This design was run with modified .lib files in place of the original ASAP7 PDK's. Gate delays, capacitances and power were changed (see the excerpt below), so these are not the results of the original ASAP7. The PDK's .lef, .gds and wire RC files are unchanged.

`src/rtl/fp_mul_pipe.sv`:
```
// fp_mul_pipe: pipelined IEEE-754 single-precision multiplier with valid/ready handshake.
//
// The product is computed combinationally from a/b. It then travels with its tag through
// STAGES register stages, so latency is exactly STAGES cycles. All stages advance together
// whenever the output slot is empty or being consumed. Bubbles are kept in place and are
// not compressed.
//
// Ports:
//   clk, rst_n           clock, asynchronous active-low reset
//   in_valid / in_ready  input handshake; in_ready is combinational (= advance)
//   a, b, in_tag         operands and opaque sideband tag
//   out_valid/out_ready  output handshake
//   result, out_tag      product and the tag of that operation
//   flags                {NV,DZ,OF,UF,NX}; DZ is always 0
//
// Build option: define FP_MUL_PIPE_RNE_EN for round-to-nearest-even (overflow -> inf).
// Without it, results are truncated (overflow -> max finite).
// Subnormal inputs are treated as signed zero. Results that would be subnormal flush to zero.
// STAGES must be in the range 1..4.

module fp_mul_pipe #(
    parameter int unsigned STAGES = 3,
    parameter int unsigned TAG_W  = 5
) (
    input  logic             clk,
    input  logic             rst_n,
    input  logic             in_valid,
    output logic             in_ready,
    input  logic [31:0]      a,
    input  logic [31:0]      b,
    input  logic [TAG_W-1:0] in_tag,
    output logic             out_valid,
    input  logic             out_ready,
    output logic [31:0]      result,
    output logic [TAG_W-1:0] out_tag,
    output logic [4:0]       flags
);

    // Operand decode
    logic        sgn;
    logic [7:0]  exp_a, exp_b;
    logic [22:0] frac_a, frac_b;
    logic        zero_a, zero_b, inf_a, inf_b, nan_a, nan_b, snan_a, snan_b;

    assign sgn    = a[31] ^ b[31];
    assign exp_a  = a[30:23];
    assign exp_b  = b[30:23];
    assign frac_a = a[22:0];
    assign frac_b = b[22:0];
    // A zero exponent covers both true zero and subnormals.
    assign zero_a = (exp_a == 8'h00);
    assign zero_b = (exp_b == 8'h00);
    assign inf_a  = (exp_a == 8'hFF) && (frac_a == 23'h0);
    assign inf_b  = (exp_b == 8'hFF) && (frac_b == 23'h0);
    assign nan_a  = (exp_a == 8'hFF) && (frac_a != 23'h0);
    assign nan_b  = (exp_b == 8'hFF) && (frac_b != 23'h0);
    assign snan_a = nan_a && !frac_a[22];
    assign snan_b = nan_b && !frac_b[22];

    // Mantissa product and exponent sum
    logic        [47:0] prod;
    logic signed [9:0]  exp_raw;

    assign prod    = {24'h0, 1'b1, frac_a} * {24'h0, 1'b1, frac_b};
    assign exp_raw = $signed({2'b00, exp_a}) + $signed({2'b00, exp_b}) - 10'sd127;

    logic signed [9:0]  exp_n, exp_f;
    logic        [22:0] frac, frac_f;
    logic               grd, sticky;
    logic        [31:0] ovf_res;
    logic        [31:0] res_c;
    logic        [4:0]  flg_c;
`ifdef FP_MUL_PIPE_RNE_EN
    logic               inc;
    logic        [24:0] rnd;
`endif

    always_comb begin
        exp_n   = exp_raw;
        frac    = prod[45:23];
        grd     = prod[22];
        sticky  = |prod[21:0];
        res_c   = 32'h0;
        flg_c   = 5'h0;
        // Product in [2,4): shift right by one and bump the exponent.
        if (prod[47]) begin
            exp_n  = exp_raw + 10'sd1;
            frac   = prod[46:24];
            grd    = prod[23];
            sticky = |prod[22:0];
        end
`ifdef FP_MUL_PIPE_RNE_EN
        inc = grd && (sticky || frac[0]);
        rnd = {2'b01, frac} + {24'h0, inc};
        // Rounding carried past the hidden bit: renormalise.
        if (rnd[24]) begin
            exp_f  = exp_n + 10'sd1;
            frac_f = rnd[23:1];
        end else begin
            exp_f  = exp_n;
            frac_f = rnd[22:0];
        end
        ovf_res = {sgn, 8'hFF, 23'h0};
`else
        exp_f   = exp_n;
        frac_f  = frac;
        ovf_res = {sgn, 31'h7F7FFFFF};
`endif
        if (nan_a || nan_b) begin
            res_c    = 32'h7FC00000;
            flg_c[4] = snan_a || snan_b;
        end else if ((inf_a && zero_b) || (zero_a && inf_b)) begin
            res_c = 32'h7FC00000;
            flg_c = 5'b10000;
        end else if (zero_a || zero_b) begin
            res_c = {sgn, 31'h0};
        end else if (inf_a || inf_b) begin
            res_c = {sgn, 8'hFF, 23'h0};
        end else if (exp_f >= 10'sd255) begin
            res_c = ovf_res;
            flg_c = 5'b00101;
        end else if (exp_f <= 10'sd0) begin
            res_c = {sgn, 31'h0};
            flg_c = 5'b00011;
        end else begin
            res_c = {sgn, exp_f[7:0], frac_f};
            flg_c = {4'b0000, grd | sticky};
        end
    end

    // Pipeline
    logic                           adv;
    logic [STAGES-1:0]              vld_q;
    logic [STAGES-1:0][31:0]        res_q;
    logic [STAGES-1:0][4:0]         flg_q;
    logic [STAGES-1:0][TAG_W-1:0]   tag_q;

    assign adv      = !out_valid || out_ready;
    assign in_ready = adv;

    always_ff @(posedge clk or negedge rst_n) begin
        if (!rst_n) begin
            vld_q <= '0;
            res_q <= '0;
            flg_q <= '0;
            tag_q <= '0;
        end else if (adv) begin
            vld_q[0] <= in_valid;
            res_q[0] <= res_c;
            flg_q[0] <= flg_c;
            tag_q[0] <= in_tag;
            for (int i = 1; i < int'(STAGES); i++) begin
                vld_q[i] <= vld_q[i-1];
                res_q[i] <= res_q[i-1];
                flg_q[i] <= flg_q[i-1];
                tag_q[i] <= tag_q[i-1];
            end
        end
    end

    assign out_valid = vld_q[STAGES-1];
    assign result    = res_q[STAGES-1];
    assign flags     = flg_q[STAGES-1];
    assign out_tag   = tag_q[STAGES-1];

endmodule

```
`config.mk`:
```
export PLATFORM = asap7
export DESIGN_NAME = fp_mul_pipe
export DESIGN_NICKNAME = d
export VERILOG_FILES = /design/src/rtl/fp_mul_pipe.sv
export SDC_FILE = /design/constraint.sdc
export NUM_CORES = 2
export LEC_CHECK = 0
export BUFFER_PORTS_ARGS = -buffer_cell BUFx2_ASAP7_75t_R
export CORE_UTILIZATION = 64
export CORNER = TC
export CTS_CLUSTER_DIAMETER = 8
export DETAILED_ROUTE_END_ITERATION = 7
export PLACE_DENSITY = 0.82
export SYNTH_ARGS = -nofsm -noshare
export SYNTH_HDL_FRONTEND = slang
export SYNTH_SLANG_ARGS = --single-unit
export TC_NLDM_LIB_FILES = /design/modified/asap7sc7p5t_AO_RVT_TT_nldm_211120.lib /design/modified/asap7sc7p5t_INVBUF_RVT_TT_nldm_220122.lib /design/modified/asap7sc7p5t_OA_RVT_TT_nldm_211120.lib /design/modified/asap7sc7p5t_SIMPLE_RVT_TT_nldm_211120.lib /design/modified/asap7sc7p5t_SEQ_RVT_TT_nldm_220123.lib
```
`constraint.sdc`:
```
# times in ps, capacitances in fF
create_clock -name clk -period 1590 [get_ports clk]
set_clock_uncertainty 10 [all_clocks]
set_input_delay 238.5 -clock clk [delete_from_list [all_inputs] [get_ports clk]]
set_output_delay 238.5 -clock clk [all_outputs]
set_load 0.5 [all_outputs]
```
`asap7_excerpts/config.mk`:
```
# Excerpt of asap7/config.mk
# The design's config.mk overrides what is set with ?=.
export DONT_USE_CELLS          = *x1p*_ASAP7* *xp*_ASAP7*
export DONT_USE_CELLS          += SDF* ICG*
export PLACE_DENSITY ?= 0.60
export MIN_ROUTING_LAYER       ?= M2
export MIN_CLK_ROUTING_LAYER   ?= M4
export MAX_ROUTING_LAYER       ?= M7
```
`asap7_excerpts/tech.lef`:
```
# Excerpt of asap7/lef/asap7_tech_1x_201209.lef
LAYER M1
  TYPE ROUTING ;
  DIRECTION VERTICAL ;
  PITCH 0.036 ;
  WIDTH 0.018 ;
END M1
LAYER M2
  TYPE ROUTING ;
  DIRECTION HORIZONTAL ;
  WIDTH 0.018 ;
  PITCH 0.045 0.036 ;
END M2
LAYER M3
  TYPE ROUTING ;
  DIRECTION VERTICAL ;
  PITCH 0.036 ;
  WIDTH 0.018 ;
END M3
LAYER M4
  TYPE ROUTING ;
  DIRECTION HORIZONTAL ;
  PITCH 0.048 ;
  WIDTH 0.024 ;
END M4
LAYER M5
  TYPE ROUTING ;
  DIRECTION VERTICAL ;
  PITCH 0.048 ;
  WIDTH 0.024 ;
END M5
LAYER M6
  TYPE ROUTING ;
  DIRECTION HORIZONTAL ;
  PITCH 0.064 ;
  WIDTH 0.032 ;
END M6
LAYER M7
  TYPE ROUTING ;
  DIRECTION VERTICAL ;
  PITCH 0.064 ;
  WIDTH 0.032 ;
  TYPE ROUTING ;
  DIRECTION VERTICAL ;
END M7
# Excerpt of asap7/lef/asap7sc7p5t_28_R_1x_220121a.lef
SITE asap7sc7p5t
  CLASS CORE ;
  SIZE 0.054 BY 0.270 ;
END asap7sc7p5t
```
`asap7_excerpts/setRC.tcl`:
```
# Excerpt of asap7/setRC.tcl
# kohm/um and fF/um, for estimates until the routed wires are extracted.
set_layer_rc -layer M2 -resistance 4.62311E-02 -capacitance 1.84542E-01
set_layer_rc -layer M3 -resistance 3.63251E-02 -capacitance 1.53955E-01
set_layer_rc -layer M4 -resistance 2.03083E-02 -capacitance 1.89434E-01
set_layer_rc -layer M5 -resistance 1.93005E-02 -capacitance 1.71593E-01
set_layer_rc -layer M6 -resistance 1.18619E-02 -capacitance 1.76146E-01
set_layer_rc -layer M7 -resistance 1.25311E-02 -capacitance 1.47030E-01
set_wire_rc -signal -resistance 3.23151E-02 -capacitance 1.73323E-01
set_wire_rc -clock -resistance 5.13971E-02 -capacitance 1.44549E-01
```
`asap7_excerpts/modified/cells.lib`:
```
/* modified .lib: these are not the original PDK's values */
/* Excerpt of the modified library that the flow read. It holds, for a selection of cell families,
   the type with the most instances after synthesis. It also covers part of the worst setup path
   after layout. Some of that path's arcs have their delay table, with only the index points near
   the path's slews and loads. Of an arc's conditions, only those that set its delay on the path are
   kept. The other tables are samples, cut to their first index points. All files have the units and
   conditions of the first. Other cells, attributes and tables are omitted. */
/* /design/modified/asap7sc7p5t_AO_RVT_TT_nldm_211120.lib (modified) */
library (asap7sc7p5t_AO_RVT_TT_nldm_211120) {
  delay_model : table_lookup;
  capacitive_load_unit (1,ff);
  leakage_power_unit : "1pW";
  time_unit : "1ps";
  voltage_unit : "1V";
  nom_voltage : 0.7;
  lu_table_template (delay_template_7x7_x1) {
    variable_1 : input_net_transition;
    variable_2 : total_output_net_capacitance;
  }
  cell (AO21x1_ASAP7_75t_R) {
    area : 0.08748;
    leakage_power () {
      value : 115.266;
    }
    pin (Y) {
      direction : output;
      function : "(A1 * A2) + (B)";
      max_capacitance : 46.08;
    }
    pin (A1) {
      direction : input;
      capacitance : 0.517103;
      rise_capacitance : 0.517103;
      fall_capacitance : 0.509155;
    }
    pin (A2) {
      direction : input;
      capacitance : 0.530119;
      rise_capacitance : 0.530119;
      fall_capacitance : 0.529737;
    }
    pin (B) {
      direction : input;
      capacitance : 0.530785;
      rise_capacitance : 0.524994;
      fall_capacitance : 0.530785;
    }
  }
  cell (AO32x1_ASAP7_75t_R) {
    area : 0.11664;
    pin (Y) {
      direction : output;
      function : "(A1 * A2 * A3) + (B1 * B2)";
      max_capacitance : 46.08;
      timing () {
        related_pin : "B1";
        timing_sense : positive_unate;
        timing_type : combinational;
        when : "(A1 * A2 * !A3 * B2)";
        cell_fall (delay_template_7x7_x1) {
          index_1 ("10, 20");
          index_2 ("0.72, 1.44, 2.88");
          values ( \
            "32.2057, 36.0515, 42.1801", \
            "35.3847, 39.1315, 45.3697" \
          );
        }
      }
    }
    pin (A1) {
      direction : input;
      capacitance : 0.467231;
      rise_capacitance : 0.463615;
      fall_capacitance : 0.467231;
    }
    pin (A2) {
      direction : input;
      capacitance : 0.387691;
      rise_capacitance : 0.387691;
      fall_capacitance : 0.384259;
    }
    pin (A3) {
      direction : input;
      capacitance : 0.432754;
      rise_capacitance : 0.432754;
      fall_capacitance : 0.428777;
    }
    pin (B1) {
      direction : input;
      capacitance : 0.412037;
      rise_capacitance : 0.412037;
      fall_capacitance : 0.412024;
    }
    pin (B2) {
      direction : input;
      capacitance : 0.373054;
      rise_capacitance : 0.373054;
      fall_capacitance : 0.367791;
    }
  }
}
/* /design/modified/asap7sc7p5t_INVBUF_RVT_TT_nldm_220122.lib (modified) */
library (asap7sc7p5t_INVBUF_RVT_TT_nldm_211120) {
  lu_table_template (delay_template_7x7_x1) {
    variable_1 : input_net_transition;
    variable_2 : total_output_net_capacitance;
  }
  cell (BUFx2_ASAP7_75t_R) {
    area : 0.0729;
    leakage_power () {
      value : 212.825;
    }
    pin (Y) {
      direction : output;
      function : "A";
      max_capacitance : 92.16;
      timing () {
        related_pin : "A";
        timing_sense : positive_unate;
        timing_type : combinational;
        cell_fall (delay_template_7x7_x1) {
          index_1 ("5, 10, 20");
          index_2 ("11.52, 23.04, 46.08, 92.16");
          values ( \
            "32.8128, 49.7643, 83.5248, 150.886", \
            "34.3501, 51.3327, 85.0739, 152.456", \
            "37.6166, 54.5908, 88.3956, 155.773" \
          );
        }
      }
    }
    pin (A) {
      direction : input;
      capacitance : 0.673192;
      rise_capacitance : 0.673192;
      fall_capacitance : 0.67313;
    }
  }
  cell (INVx1_ASAP7_75t_R) {
    area : 0.04374;
    leakage_power () {
      value : 46.5545;
    }
    pin (Y) {
      direction : output;
      function : "!A";
      max_capacitance : 46.08;
      timing () {
        related_pin : "A";
        timing_sense : negative_unate;
        timing_type : combinational;
        cell_rise (delay_template_7x7_x1) {
          index_1 ("20, 40");
          index_2 ("0.72, 1.44, 2.88, 5.76");
          values ( \
            "11.4773, 15.1159, 20.953, 32.1329", \
            "15.533, 20.4916, 27.9537, 39.5623" \
          );
        }
      }
    }
    pin (A) {
      direction : input;
      capacitance : 0.737714;
      rise_capacitance : 0.737714;
      fall_capacitance : 0.73738;
    }
  }
}
/* /design/modified/asap7sc7p5t_OA_RVT_TT_nldm_211120.lib (modified) */
library (asap7sc7p5t_OA_RVT_TT_nldm_211120) {
  lu_table_template (delay_template_7x7_x1) {
    variable_1 : input_net_transition;
    variable_2 : total_output_net_capacitance;
  }
  cell (OA21x2_ASAP7_75t_R) {
    area : 0.10206;
    leakage_power () {
      value : 215.165;
    }
    pin (Y) {
      direction : output;
      function : "(A1 * B) + (A2 * B)";
      max_capacitance : 92.16;
    }
    pin (A1) {
      direction : input;
      capacitance : 0.693355;
      rise_capacitance : 0.683931;
      fall_capacitance : 0.693355;
    }
    pin (A2) {
      direction : input;
      capacitance : 0.731114;
      rise_capacitance : 0.729905;
      fall_capacitance : 0.731114;
    }
    pin (B) {
      direction : input;
      capacitance : 0.715817;
      rise_capacitance : 0.715817;
      fall_capacitance : 0.706389;
    }
  }
  cell (OAI21x1_ASAP7_75t_R) {
    area : 0.11664;
    pin (Y) {
      direction : output;
      function : "(!A1 * !A2) + (!B)";
      max_capacitance : 46.08;
      timing () {
        related_pin : "A2";
        timing_sense : negative_unate;
        timing_type : combinational;
        cell_rise (delay_template_7x7_x1) {
          index_1 ("10, 20, 40");
          index_2 ("1.44, 2.88, 5.76");
          values ( \
            "14.6802, 20.385, 31.6812", \
            "17.3808, 23.0847, 34.3907", \
            "21.626, 28.1874, 39.7887" \
          );
        }
      }
    }
    pin (A1) {
      direction : input;
      capacitance : 1.3905;
      rise_capacitance : 1.3905;
      fall_capacitance : 1.37131;
    }
    pin (A2) {
      direction : input;
      capacitance : 1.19062;
      rise_capacitance : 1.19062;
      fall_capacitance : 1.19053;
    }
    pin (B) {
      direction : input;
      capacitance : 1.56336;
      rise_capacitance : 1.56069;
      fall_capacitance : 1.56336;
    }
  }
}
/* /design/modified/asap7sc7p5t_SIMPLE_RVT_TT_nldm_211120.lib (modified) */
library (asap7sc7p5t_SIMPLE_RVT_TT_nldm_211120) {
  lu_table_template (delay_template_7x7_x1) {
    variable_1 : input_net_transition;
    variable_2 : total_output_net_capacitance;
  }
  power_lut_template (power_template_7x7_x1) {
    variable_1 : input_transition_time;
    variable_2 : total_output_net_capacitance;
  }
  cell (AND2x2_ASAP7_75t_R) {
    area : 0.08748;
    leakage_power () {
      value : 199.215;
    }
    pin (Y) {
      direction : output;
      function : "(A * B)";
      max_capacitance : 92.16;
      timing () {
        related_pin : "A";
        timing_sense : positive_unate;
        timing_type : combinational;
        cell_fall (delay_template_7x7_x1) {
          index_1 ("80, 160");
          index_2 ("1.44, 2.88");
          values ( \
            "33.6077, 36.3578", \
            "44.8196, 47.8635" \
          );
        }
      }
      internal_power () {
        related_pin : "B";
        rise_power (power_template_7x7_x1) {
          index_1 ("5, 10, 20");
          index_2 ("1.44, 2.88, 5.76");
          values ( \
            "0.112062, 0.117135, 0.12233", \
            "0.109898, 0.114915, 0.120229", \
            "0.105999, 0.108911, 0.113545" \
          );
        }
      }
    }
    pin (A) {
      direction : input;
      capacitance : 0.608991;
      rise_capacitance : 0.608991;
      fall_capacitance : 0.59233;
    }
    pin (B) {
      direction : input;
      capacitance : 0.663166;
      rise_capacitance : 0.662791;
      fall_capacitance : 0.663166;
    }
  }
  cell (FAx1_ASAP7_75t_R) {
    area : 0.20412;
    leakage_power () {
      value : 258.871;
    }
    pin (CON) {
      direction : output;
      function : "(!A * !B) + (!A * !CI) + (!B * !CI)";
      max_capacitance : 46.08;
      internal_power () {
        related_pin : "CI";
        when : "(!A * B)";
        rise_power (power_template_7x7_x1) {
          index_1 ("5, 10");
          index_2 ("0.72, 1.44");
          values ( \
            "0.153781, 0.154378", \
            "0.152693, 0.153219" \
          );
        }
      }
    }
    pin (SN) {
      direction : output;
      function : "(A * B * !CI) + (A * !B * CI) + (!A * B * CI) + (!A * !B * !CI)";
      max_capacitance : 46.08;
      timing () {
        related_pin : "A";
        timing_sense : positive_unate;
        timing_type : combinational;
        when : "(!B * CI)";
        cell_rise (delay_template_7x7_x1) {
          index_1 ("20, 40");
          index_2 ("0.72, 1.44, 2.88");
          values ( \
            "31.7429, 42.409, 63.4313", \
            "35.0548, 45.9544, 67.0687" \
          );
        }
      }
    }
    pin (A) {
      direction : input;
      capacitance : 1.95485;
      rise_capacitance : 1.95092;
      fall_capacitance : 1.95485;
    }
    pin (B) {
      direction : input;
      capacitance : 2.13648;
      rise_capacitance : 2.13557;
      fall_capacitance : 2.13648;
    }
    pin (CI) {
      direction : input;
      capacitance : 1.59907;
      rise_capacitance : 1.59676;
      fall_capacitance : 1.59907;
    }
  }
  cell (NAND2x1_ASAP7_75t_R) {
    area : 0.08748;
    leakage_power () {
      value : 124.993;
    }
    pin (Y) {
      direction : output;
      function : "(!A) + (!B)";
      max_capacitance : 46.08;
      timing () {
        related_pin : "A";
        timing_sense : negative_unate;
        timing_type : combinational;
        cell_rise (delay_template_7x7_x1) {
          index_1 ("40, 80");
          index_2 ("23.04, 46.08");
          values ( \
            "79.4809, 143.855", \
            "89.957, 154.211" \
          );
        }
      }
    }
    pin (A) {
      direction : input;
      capacitance : 1.12881;
      rise_capacitance : 1.12881;
      fall_capacitance : 1.08753;
    }
    pin (B) {
      direction : input;
      capacitance : 1.12898;
      rise_capacitance : 1.12728;
      fall_capacitance : 1.12898;
    }
  }
  cell (NOR2x1_ASAP7_75t_R) {
    area : 0.08748;
    leakage_power () {
      value : 114.888;
    }
    pin (Y) {
      direction : output;
      function : "(!A * !B)";
      max_capacitance : 46.08;
    }
    pin (A) {
      direction : input;
      capacitance : 1.23167;
      rise_capacitance : 1.1854;
      fall_capacitance : 1.23167;
    }
    pin (B) {
      direction : input;
      capacitance : 1.25113;
      rise_capacitance : 1.25113;
      fall_capacitance : 1.24809;
    }
  }
  cell (NOR3x1_ASAP7_75t_R) {
    area : 0.16038;
    pin (Y) {
      direction : output;
      function : "(!A * !B * !C)";
      max_capacitance : 46.08;
      timing () {
        related_pin : "B";
        timing_sense : negative_unate;
        timing_type : combinational;
        cell_fall (delay_template_7x7_x1) {
          index_1 ("20, 40, 80, 160");
          index_2 ("2.88, 5.76, 11.52");
          values ( \
            "27.0526, 38.3226, 60.523", \
            "35.2767, 46.7979, 68.725", \
            "47.1212, 62.1257, 85.7379", \
            "63.8741, 84.4009, 116.048" \
          );
        }
      }
    }
    pin (A) {
      direction : input;
      capacitance : 1.61848;
      rise_capacitance : 1.61848;
      fall_capacitance : 1.61469;
    }
    pin (B) {
      direction : input;
      capacitance : 1.5722;
      rise_capacitance : 1.50917;
      fall_capacitance : 1.5722;
    }
    pin (C) {
      direction : input;
      capacitance : 1.5193;
      rise_capacitance : 1.44962;
      fall_capacitance : 1.5193;
    }
  }
  cell (OR2x2_ASAP7_75t_R) {
    area : 0.08748;
    leakage_power () {
      value : 123.153;
    }
    pin (Y) {
      direction : output;
      function : "(A) + (B)";
      max_capacitance : 92.16;
    }
    pin (A) {
      direction : input;
      capacitance : 0.491515;
      rise_capacitance : 0.480594;
      fall_capacitance : 0.491515;
    }
    pin (B) {
      direction : input;
      capacitance : 0.505141;
      rise_capacitance : 0.505141;
      fall_capacitance : 0.503972;
    }
  }
  cell (OR4x1_ASAP7_75t_R) {
    area : 0.10206;
    pin (Y) {
      direction : output;
      function : "(A) + (B) + (C) + (D)";
      max_capacitance : 46.08;
      timing () {
        related_pin : "C";
        timing_sense : positive_unate;
        timing_type : combinational;
        cell_fall (delay_template_7x7_x1) {
          index_1 ("20, 40");
          index_2 ("0.72, 1.44");
          values ( \
            "32.4063, 35.7976", \
            "35.6087, 38.9891" \
          );
        }
      }
    }
    pin (A) {
      direction : input;
      capacitance : 0.57829;
      rise_capacitance : 0.57829;
      fall_capacitance : 0.574723;
    }
    pin (B) {
      direction : input;
      capacitance : 0.535299;
      rise_capacitance : 0.524842;
      fall_capacitance : 0.535299;
    }
    pin (C) {
      direction : input;
      capacitance : 0.531344;
      rise_capacitance : 0.520918;
      fall_capacitance : 0.531344;
    }
    pin (D) {
      direction : input;
      capacitance : 0.550215;
      rise_capacitance : 0.538148;
      fall_capacitance : 0.550215;
    }
  }
  cell (TIEHIx1_ASAP7_75t_R) {
    area : 0.04374;
    leakage_power () {
      value : 1.08727;
    }
    pin (H) {
      direction : output;
      function : "1";
    }
  }
  cell (XNOR2x2_ASAP7_75t_R) {
    area : 0.16038;
    leakage_power () {
      value : 231.806;
    }
    pin (Y) {
      direction : output;
      function : "(A * B) + (!A * !B)";
      max_capacitance : 92.16;
    }
    pin (A) {
      direction : input;
      capacitance : 1.16719;
      rise_capacitance : 1.16207;
      fall_capacitance : 1.16719;
    }
    pin (B) {
      direction : input;
      capacitance : 1.12842;
      rise_capacitance : 1.12842;
      fall_capacitance : 1.00292;
    }
  }
  cell (XOR2x2_ASAP7_75t_R) {
    area : 0.16038;
    pin (Y) {
      direction : output;
      function : "(A * !B) + (!A * B)";
      max_capacitance : 92.16;
      timing () {
        related_pin : "B";
        timing_sense : negative_unate;
        timing_type : combinational;
        when : "A";
        cell_rise (delay_template_7x7_x1) {
          index_1 ("20, 40, 80");
          index_2 ("1.44, 2.88");
          values ( \
            "31.7011, 34.8848", \
            "36.6372, 39.8761", \
            "43.6813, 46.8633" \
          );
        }
      }
    }
    pin (A) {
      direction : input;
      capacitance : 1.105;
      rise_capacitance : 1.00698;
      fall_capacitance : 1.105;
    }
    pin (B) {
      direction : input;
      capacitance : 1.16644;
      rise_capacitance : 1.16644;
      fall_capacitance : 1.1572;
    }
  }
}
/* /design/modified/asap7sc7p5t_SEQ_RVT_TT_nldm_220123.lib (modified) */
library (asap7sc7p5t_SEQ_RVT_TT_nldm_220123) {
  lu_table_template (delay_template_7x7) {
    variable_1 : input_net_transition;
    variable_2 : total_output_net_capacitance;
  }
  power_lut_template (passive_power_template_7x1) {
    variable_1 : input_transition_time;
  }
  cell (DFFASRHQNx1_ASAP7_75t_R) {
    area : 0.37908;
    leakage_power () {
      value : 242.386;
    }
    pin (QN) {
      direction : output;
      function : "IQN";
      max_capacitance : 46.08;
      timing () {
        related_pin : "CLK";
        timing_sense : non_unate;
        timing_type : rising_edge;
        cell_rise (delay_template_7x7) {
          index_1 ("5, 10");
          index_2 ("0.72, 1.44, 2.88");
          values ( \
            "37.9516, 41.7897, 48.1012", \
            "39.2279, 43.0647, 49.3805" \
          );
        }
      }
    }
    pin (CLK) {
      direction : input;
      capacitance : 0.638801;
      rise_capacitance : 0.638801;
      fall_capacitance : 0.636312;
      internal_power () {
        when : "(!D * !RESETN * !SETN * !QN)";
        rise_power (passive_power_template_7x1) {
          index_1 ("5, 10");
          values ( \
            "0.221622, 0.21921" \
          );
        }
      }
    }
    pin (D) {
      direction : input;
      capacitance : 0.775117;
      rise_capacitance : 0.775117;
      fall_capacitance : 0.771082;
    }
    pin (RESETN) {
      direction : input;
      capacitance : 1.02091;
      rise_capacitance : 1.02091;
      fall_capacitance : 1.01751;
    }
    pin (SETN) {
      direction : input;
      capacitance : 1.48964;
      rise_capacitance : 1.48659;
      fall_capacitance : 1.48964;
    }
    ff (IQN,IQNN) {
      clear : "!SETN";
      clocked_on : "CLK";
      next_state : "!D";
      preset : "!RESETN";
    }
  }
}
```
# results with the modified .lib
==> Yosys cells after proc, flatten, opt, wreduce, memory -nomap -nowiden <==
Index checks and enable logic that the tools add are counted.
{ "word_totals": {"register_bits": 129, "out_inout_bits": 44} }
{ "classes": {"n_addsub": 3, "mul": 1, "order_cmp": 2, "n_eq_ne": 2, "mux": 17, "bitwise": 2, "n_reduce_logical": 25} }
{ "op_table": {"columns": ["cell", "count"], "rows": [
  ["$mux 31", 4],
  ["$mux 32", 2],
  ["$mul 24x24->48", 1],
  ["$logic_not 23->1", 2],
  ["$reduce_bool 23->1", 2],
  ["$mux 23", 1],
  ["$reduce_or 23->1", 1],
  ["$reduce_or 22->1", 1],
  ["$mux 5", 4],
  ["$eq 8x8->1 const B", 2],
  ["$logic_not 8->1", 2],
  ["$add 10x2->10 const B", 1],
  ["$ge 10x9->1 const B", 1],
  ["$le 10x1->1 const B", 1],
  ["$mux 10", 1],
  ["$sub 9x7->10 const B", 1],
  ["$add 8x8->9", 1],
  ["$logic_and 1x1->1", 8],
  ["$logic_or 1x1->1", 6],
  ["$mux 4", 1],
  ["$logic_not 1->1", 3],
  ["$mux 1", 3],
  ["$mux 2", 1],
  ["$or 1x1->1", 1],
  ["$xor 1x1->1", 1]
]} }

==> Longest topological paths before layout <==
{ "depth": {"word_depth": 11, "mapped_depth": 36} }

==> Worst setup path before layout <==
OpenSTA, ideal clock, no wires.
{ "synth_timing": {"path_type": "input-to-reg", "startpoint": "in a[2]", "endpoint": "reg res_q[4] (netlist name)", "t_arrival_ps": 1316.0, "slack_ps": 257.8, "stages": 31, "n_path_buf": 5, "cell_sequence": "BUFx2 > BUFx2 > BUFx2 > AND2x2 > FAx1 > INVx1 > FAx1 > XNOR2x2 > XNOR2x2 > AND3x1 > FAx1 > XOR2x2 > FAx1 > FAx1 > INVx1 > MAJx2 > AO211x2 > AO21x2 > OAI21x1 > AO21x1 > BUFx3 > AO21x1 > AND5x1 > OR4x2 > AO21x2 > OR4x2 > XNOR2x1 > AND4x2 > NOR3x1 > BUFx2 > AO221x1"} }
{ "synth_via": {"elab_chain_cells": 9, "elab_cells_between_ends": 19, "classes_between": "1 x mul; 2 x order compare; 8 x mux; 8 x reduce/logical"} }
{ "synth_rtl": {"columns": ["element", "line", "rtl"], "rows": [
  ["start: declaration", "29", "input logic [31:0] a,"],
  ["$mul 24x24->48", "64", "assign prod = {24'h0, 1'b1, frac_a} * {24'h0, 1'b1, frac_b};"],
  ["$mux 10", "86", "if (prod[47]) begin"],
  ["$le 10x1->1", "122", "end else if (exp_f <= 10'sd0) begin"],
  ["$mux 31", "122", null],
  ["$mux 31", "119", "end else if (exp_f >= 10'sd255) begin"],
  ["$mux 31", "117", "end else if (inf_a || inf_b) begin"],
  ["$mux 31", "115", "end else if (zero_a || zero_b) begin"],
  ["$mux 32", "112", "end else if ((inf_a && zero_b) || (zero_a && inf_b)) begin"],
  ["$mux 32 (*)", "109", "if (nan_a || nan_b) begin"],
  ["end signal: indexed assignment", "154", "res_q[i] <= res_q[i-1];"],
  ["end: declaration", "134", "logic [STAGES-1:0][31:0] res_q;"]
]} }
Every way passes the cells marked *; elsewhere a longest branch is shown, timed or not.
A chain may end at the register's enable or synchronous reset.

==> Final worst setup path <==
{ "layout_timing": {"startpoint": "in a[6]", "endpoint": "reg res_q[4] (netlist name)"} }
Same word-level chain as after synthesis.

==> Use of the excerpt's cells after synthesis <==
{ "synth_cells_by_type": {"columns": ["cell", "count", "area_um2"], "rows": [
  ["INVx1", 857, 37.485],
  ["AND2x2", 520, 45.490],
  ["FAx1", 473, 96.549],
  ["NAND2x1", 208, 18.196],
  ["BUFx2", 188, 13.705],
  ["DFFASRHQNx1", 126, 47.764],
  ["XNOR2x2", 121, 19.406],
  ["OA21x2", 103, 10.512],
  ["XOR2x2", 98, 15.717],
  ["AO21x1", 76, 6.648],
  ["NOR2x1", 64, 5.599],
  ["OR2x2", 39, 3.412],
  ["OR4x1", 26, 2.654],
  ["OAI21x1", 16, 1.866],
  ["AO32x1", 7, 0.816],
  ["NOR3x1", 4, 0.642],
  ["TIEHIx1", 1, 0.044],
  ["other types (32)", 286, 34.409],
  ["total", 3213, 360.913]
]} }

==> Cell delays on the worst setup path of the routed design <==
Extracted parasitics: loads include the wires, and delays are computed at the effective capacitance, not at the whole load.
{ "layout_path_start": {"path_type": "input-to-reg", "port_arrival_ps": 238.5} }
{ "layout_path_arcs": {"columns": ["cell", "arc", "edge_in_out", "input_wire_delay_ps", "input_slew_ps", "load_fF", "cell_delay_ps", "out_arrival_ps"], "rows": [
  ["BUFx2", "A -> Y", "fall -> fall", 0.0, 0.1, 23.67, 41.1, 279.6],
  ["AND2x2", "A -> Y", "fall -> fall", 16.6, 98.4, 2.20, 37.6, 333.8],
  ["FAx1", "B -> CON", "fall -> rise", 0.1, 12.4, 2.50, 30.3, 364.3],
  ["FAx1", "CON -> SN", "rise -> fall", 0.0, 50.7, 0.85, 17.0, 381.2],
  ["INVx1", "A -> Y", "fall -> rise", 0.1, 24.8, 2.13, 19.3, 400.6],
  ["FAx1", "A -> SN", "rise -> rise", 0.1, 24.5, 2.81, 62.9, 463.7],
  ["INVx1", "A -> Y", "rise -> fall", 0.2, 72.9, 4.15, 36.7, 500.7],
  ["AND3x1", "C -> Y", "fall -> fall", 0.8, 46.1, 0.67, 21.5, 523.0],
  ["AO21x1", "B -> Y", "fall -> fall", 0.1, 8.6, 0.52, 22.7, 545.8],
  ["AO22x1", "B1 -> Y", "fall -> fall", 0.0, 11.1, 0.59, 28.2, 574.0],
  ["AO32x1", "B1 -> Y", "fall -> fall", 0.0, 12.7, 1.45, 36.8, 610.9],
  ["XOR2x2", "B -> Y", "fall -> rise", 0.2, 20.6, 2.32, 33.7, 644.8],
  ["[... 8 more ...]", null, null, null, null, null, null, null],
  ["AO211x2", "A2 -> Y", "fall -> fall", 0.1, 14.6, 2.19, 30.5, 913.6],
  ["AO21x2", "A1 -> Y", "fall -> fall", 0.1, 14.9, 3.21, 34.1, 947.9],
  ["OAI21x1", "A2 -> Y", "fall -> rise", 0.4, 19.3, 3.46, 25.0, 973.3],
  ["AO21x1", "A1 -> Y", "rise -> rise", 0.5, 40.1, 5.98, 48.5, 1022.3],
  ["AOI21x1", "A1 -> Y", "rise -> fall", 1.5, 64.2, 0.61, 19.6, 1043.5],
  ["OR4x1", "C -> Y", "fall -> fall", 0.0, 21.6, 1.02, 34.1, 1077.6],
  ["AO31x2", "A3 -> Y", "fall -> fall", 0.0, 13.3, 12.01, 44.5, 1122.2],
  ["NAND2x1", "A -> Y", "fall -> rise", 1.0, 51.2, 24.22, 84.2, 1207.4],
  ["AND4x1", "A -> Y", "rise -> rise", 2.7, 163.8, 1.90, 48.0, 1258.2],
  ["AO21x1", "B -> Y", "rise -> rise", 0.2, 21.9, 7.30, 49.2, 1307.6],
  ["NOR3x1", "B -> Y", "rise -> fall", 0.4, 76.8, 9.46, 75.0, 1383.0],
  ["AO221x1", "B2 -> Y", "fall -> fall", 1.4, 99.2, 0.93, 54.6, 1439.1]
]} }
{ "layout_capture": {"t_arrival_ps": 1439.2, "t_required_ps": 1640.8, "slack_ps": 201.6} }

# results with the modified .lib
==> parameters.txt <==
Parameter                              Value

Clock network
  Clock Root Buffer    BUFx8_ASAP7_75t_R
  # clock sinks    126
  H-Tree Level Count    4
  Clk Latency, worst-skew pair    78 ps
  Number of buffers added to fix hold violations after cts    0
  CTS tree    built
  Number of buffers inserted during clock tree synthesis    17
  Clock transition at the registers of the reported paths    11 ps
  Post-cts sizing count    0
  Count of buffers added by post-CTS timing repair for setup    0
  Buffer depth of the longest clock path    2

STA
  Number of slew-limit violations in the final report    0
  Timing-limited maximum frequency    720.3 MHz
  Worst Max-Slew Pin Slew    218.2 ps
  Unrepaired setup endpoints after global routing    no
  Time the worst path needs with I/O delays and setup    1388 ps
  Total Negative Setup Slacks    0 ps
  Setup Viol. Count Final    0
  Max transition margin    31.81%
  Number of endpoints with negative hold slack in the final report    0
  Post-route clock period utilization    87.32%

Yosys
  Total standard cell area after synthesis    360.9 um2
  Netlist cell types    49
  Leading post-synthesis cells by cell area    FAx1_ASAP7_75t_R, DFFASRHQNx1_ASAP7_75t_R, AND2x2_ASAP7_75t_R
  Ys Warns    1
  Combinational family with the most area after synthesis    adder cells
  Yosys top cell by area    FAx1_ASAP7_75t_R
  Top-area cell type share of the netlist area    26.75%
  Share of synthesized cell area in and, or, nand and nor gates    24.21%
  Synthesis-stage register bit count    126
  Post-synthesis cell count    3213
  Share of async-settable or async-resettable flops after synthesis    100.0%
  Fraction of the mapped netlist area in compound gates    9.837%
  Top flip-flop cell by instance count after synthesis    DFFASRHQNx1_ASAP7_75t_R
  Syn avg cell area    0.1123 um2
  Xor/xnor cell area share of the yosys netlist    9.926%
  Area share of fa/ha/maj cells after synthesis    28.39%
  Part of the Yosys area used for sequential elements    13.23%

Detailed routing
  Routed vias    24390
  Post-detailed-route wirelength per cell    2.057 um
  Starting DRT DRC Count    588
  DR vias/cell    7.024
  Length of the first detailed-routing pass in iterations    4
  Antenna violation net count after detailed routing    0
  Residual DRC count    0
  Aggregate routed wire length    7.143 mm

Global route
  Wire length of the first global-routing pass    11.86 mm
  Congestion Overflow GR    0
  Via count of the first global-routing pass    24340
  Largest net degree at the start of global routing    102
  Total routing resource utilization after global routing    13.51%

Cells and area
  Commonest cells after routing, fill and taps aside    INVx1_ASAP7_75t_R, AND2x2_ASAP7_75t_R, FAx1_ASAP7_75t_R
  Diode insertion count for antenna repair    0
  Layout overhead on the synthesized area    3.466%
  Commonest non-fill, non-tap cell in the layout    INVx1_ASAP7_75t_R
  Net count, final    3833
  Fraction of final layout cells sized beyond drive strength 1    33.86%

Run status
  Result of the run    finished, final reports clean

Worst setup path
  Critical path launch point type    primary input
  Cell repeated most along the worst path    FAx1_ASAP7_75t_R
  Critical Path Source    a[6]
  Arrival time reported for the critical path endpoint    1439 ps
  Startpoint of the worst-slack reg-to-reg timing path    vld_q[2]$_DFFE_PN0P_
  Crit. End Element    register
  Largest incremental delay on the critical path    84 ps
  Maximum fanout along the worst path    33
  Worst Setup Path Type    primary input to register
  Required time reported for the critical path endpoint    1641 ps
  Slowest cell on the critical path    NAND2x1_ASAP7_75t_R

Placed design
  HPWL Detailed    5.872 mm
  Port bufs    115
  Weighted congestion reported at the end of routability-driven placement    0.6180

Floorplanning
  Initial core utilization    64.81%
  Area of the core    556.9 um2
  Die Span X    25.75 um
  Area enclosed by the die boundary    662.9 um2
  Y dimension of the die    25.75 um
  Cell row count    87
  Ports    117

Flow run
  Maximum Capacitance Violations    0

Min path
  Path type of the worst min-delay path    register to register
  Worst hold path startpoint    vld_q[1]$_DFFE_PN0P_
[path summary, 6_finish.rpt]
kind | to | slack (ps) | depth (start not counted)
max | res_q[4]$_DFFE_PN0P_ | 202 | 30
min | vld_q[2]$_DFFE_PN0P_ | 32 | 1
max reg2reg | res_q[1]$_DFFE_PN0P_ | 1206 | 6
min reg2reg | vld_q[2]$_DFFE_PN0P_ | 32 | 1
max in group asynchronous | res_q[17]$_DFFE_PN0P_ | 1192 | 2
min in group asynchronous | out_tag[0]$_DFFE_PN0P_ | 193 | 1
[cell usage after synthesis, types with 3 or more instances]
cell type and count:
NOR3x1_ASAP7_75t_R 4, FAx1_ASAP7_75t_R 473, XNOR2x1_ASAP7_75t_R 4, AND4x1_ASAP7_75t_R 16, BUFx2_ASAP7_75t_R 188, OA211x2_ASAP7_75t_R 13
XOR2x2_ASAP7_75t_R 98, DFFASRHQNx1_ASAP7_75t_R 126, AO221x1_ASAP7_75t_R 24, AND5x1_ASAP7_75t_R 6, AO22x1_ASAP7_75t_R 7, AND2x2_ASAP7_75t_R 520
XNOR2x2_ASAP7_75t_R 121, AOI221x1_ASAP7_75t_R 4, OR5x1_ASAP7_75t_R 8, NAND2x1_ASAP7_75t_R 208, AO21x1_ASAP7_75t_R 76, OA31x2_ASAP7_75t_R 3
INVx1_ASAP7_75t_R 857, OAI21x1_ASAP7_75t_R 16, OR4x1_ASAP7_75t_R 26, OR3x1_ASAP7_75t_R 20, NAND3x1_ASAP7_75t_R 5, MAJx2_ASAP7_75t_R 45
AND3x1_ASAP7_75t_R 55, BUFx6f_ASAP7_75t_R 3, OA22x2_ASAP7_75t_R 3, AOI22x1_ASAP7_75t_R 8, OAI22x1_ASAP7_75t_R 5, AOI21x1_ASAP7_75t_R 35
NOR2x1_ASAP7_75t_R 64, AO32x1_ASAP7_75t_R 7, OR2x2_ASAP7_75t_R 39, OA21x2_ASAP7_75t_R 103
[logic make-up after synthesis]
group / count (synthesis)
compound gates: 315
other cells: 2
fa+ha+maj: 518
xor+xnor: 223
simple gates: 977
flops: 126
buf+inv: 1052
[layout make-up]
class	instances	area, um2
tie	127	5.555
timing repair buffer	123	9.171
fill	2760	183.4
clock buffer	28	6.823
tap	174	5.074
clock inverter	3	0.2479
multi-input combinational	2033	261.1
sequential	126	47.76
inverter	859	37.65
[critical path: cells and delay by family]
family	cells	cell delay (ps)
AO/OA/AOI/OAI	11	394
AND/OR/NAND/NOR	6	301
adder cells (fa/ha/maj)	6	283
buffers and inverters	5	136
XOR/XNOR	2	59
[stage by stage]
step	std cells	hold WS [ps]	cell area, um2	worst slack, ps	util [%]
2_1_floorplan	3338	29.92	366.4	257.8	-
3_3_place_gp	3442	30.77	366.4	168.0	65.79
3_5_place_dp	3442	31.26	366.4	147.9	65.79
4_1_cts	3473	31.23	373.4	214.7	67.06
5_1_grt	3473	32.17	373.4	163.5	67.06
6_report	3473	31.84	373.4	201.6	67.06
[per-layer routing]
layer	routed length, um	part of all wire [%]	track usage (%)	vias to the layer above
M7	0	0	0	-
M6	3	0.042	0	0
M5	229	3.2	2.815	2
M4	1127	16	4.621	157
M3	3724	52	28.73	2017
M2	2059	29	29.69	13840
M1	-	-	-	8378
[sequential cells by signal, summed over array words and instances, names as in the netlist]
signal   cells
flags        4
flg_q        8
out_tag      5
res_q       64
result      32
tag_q       10
vld_q        3
Power is not shown: default switching activity piles up to over one toggle a cycle in this logic, so the estimate is an artifact.
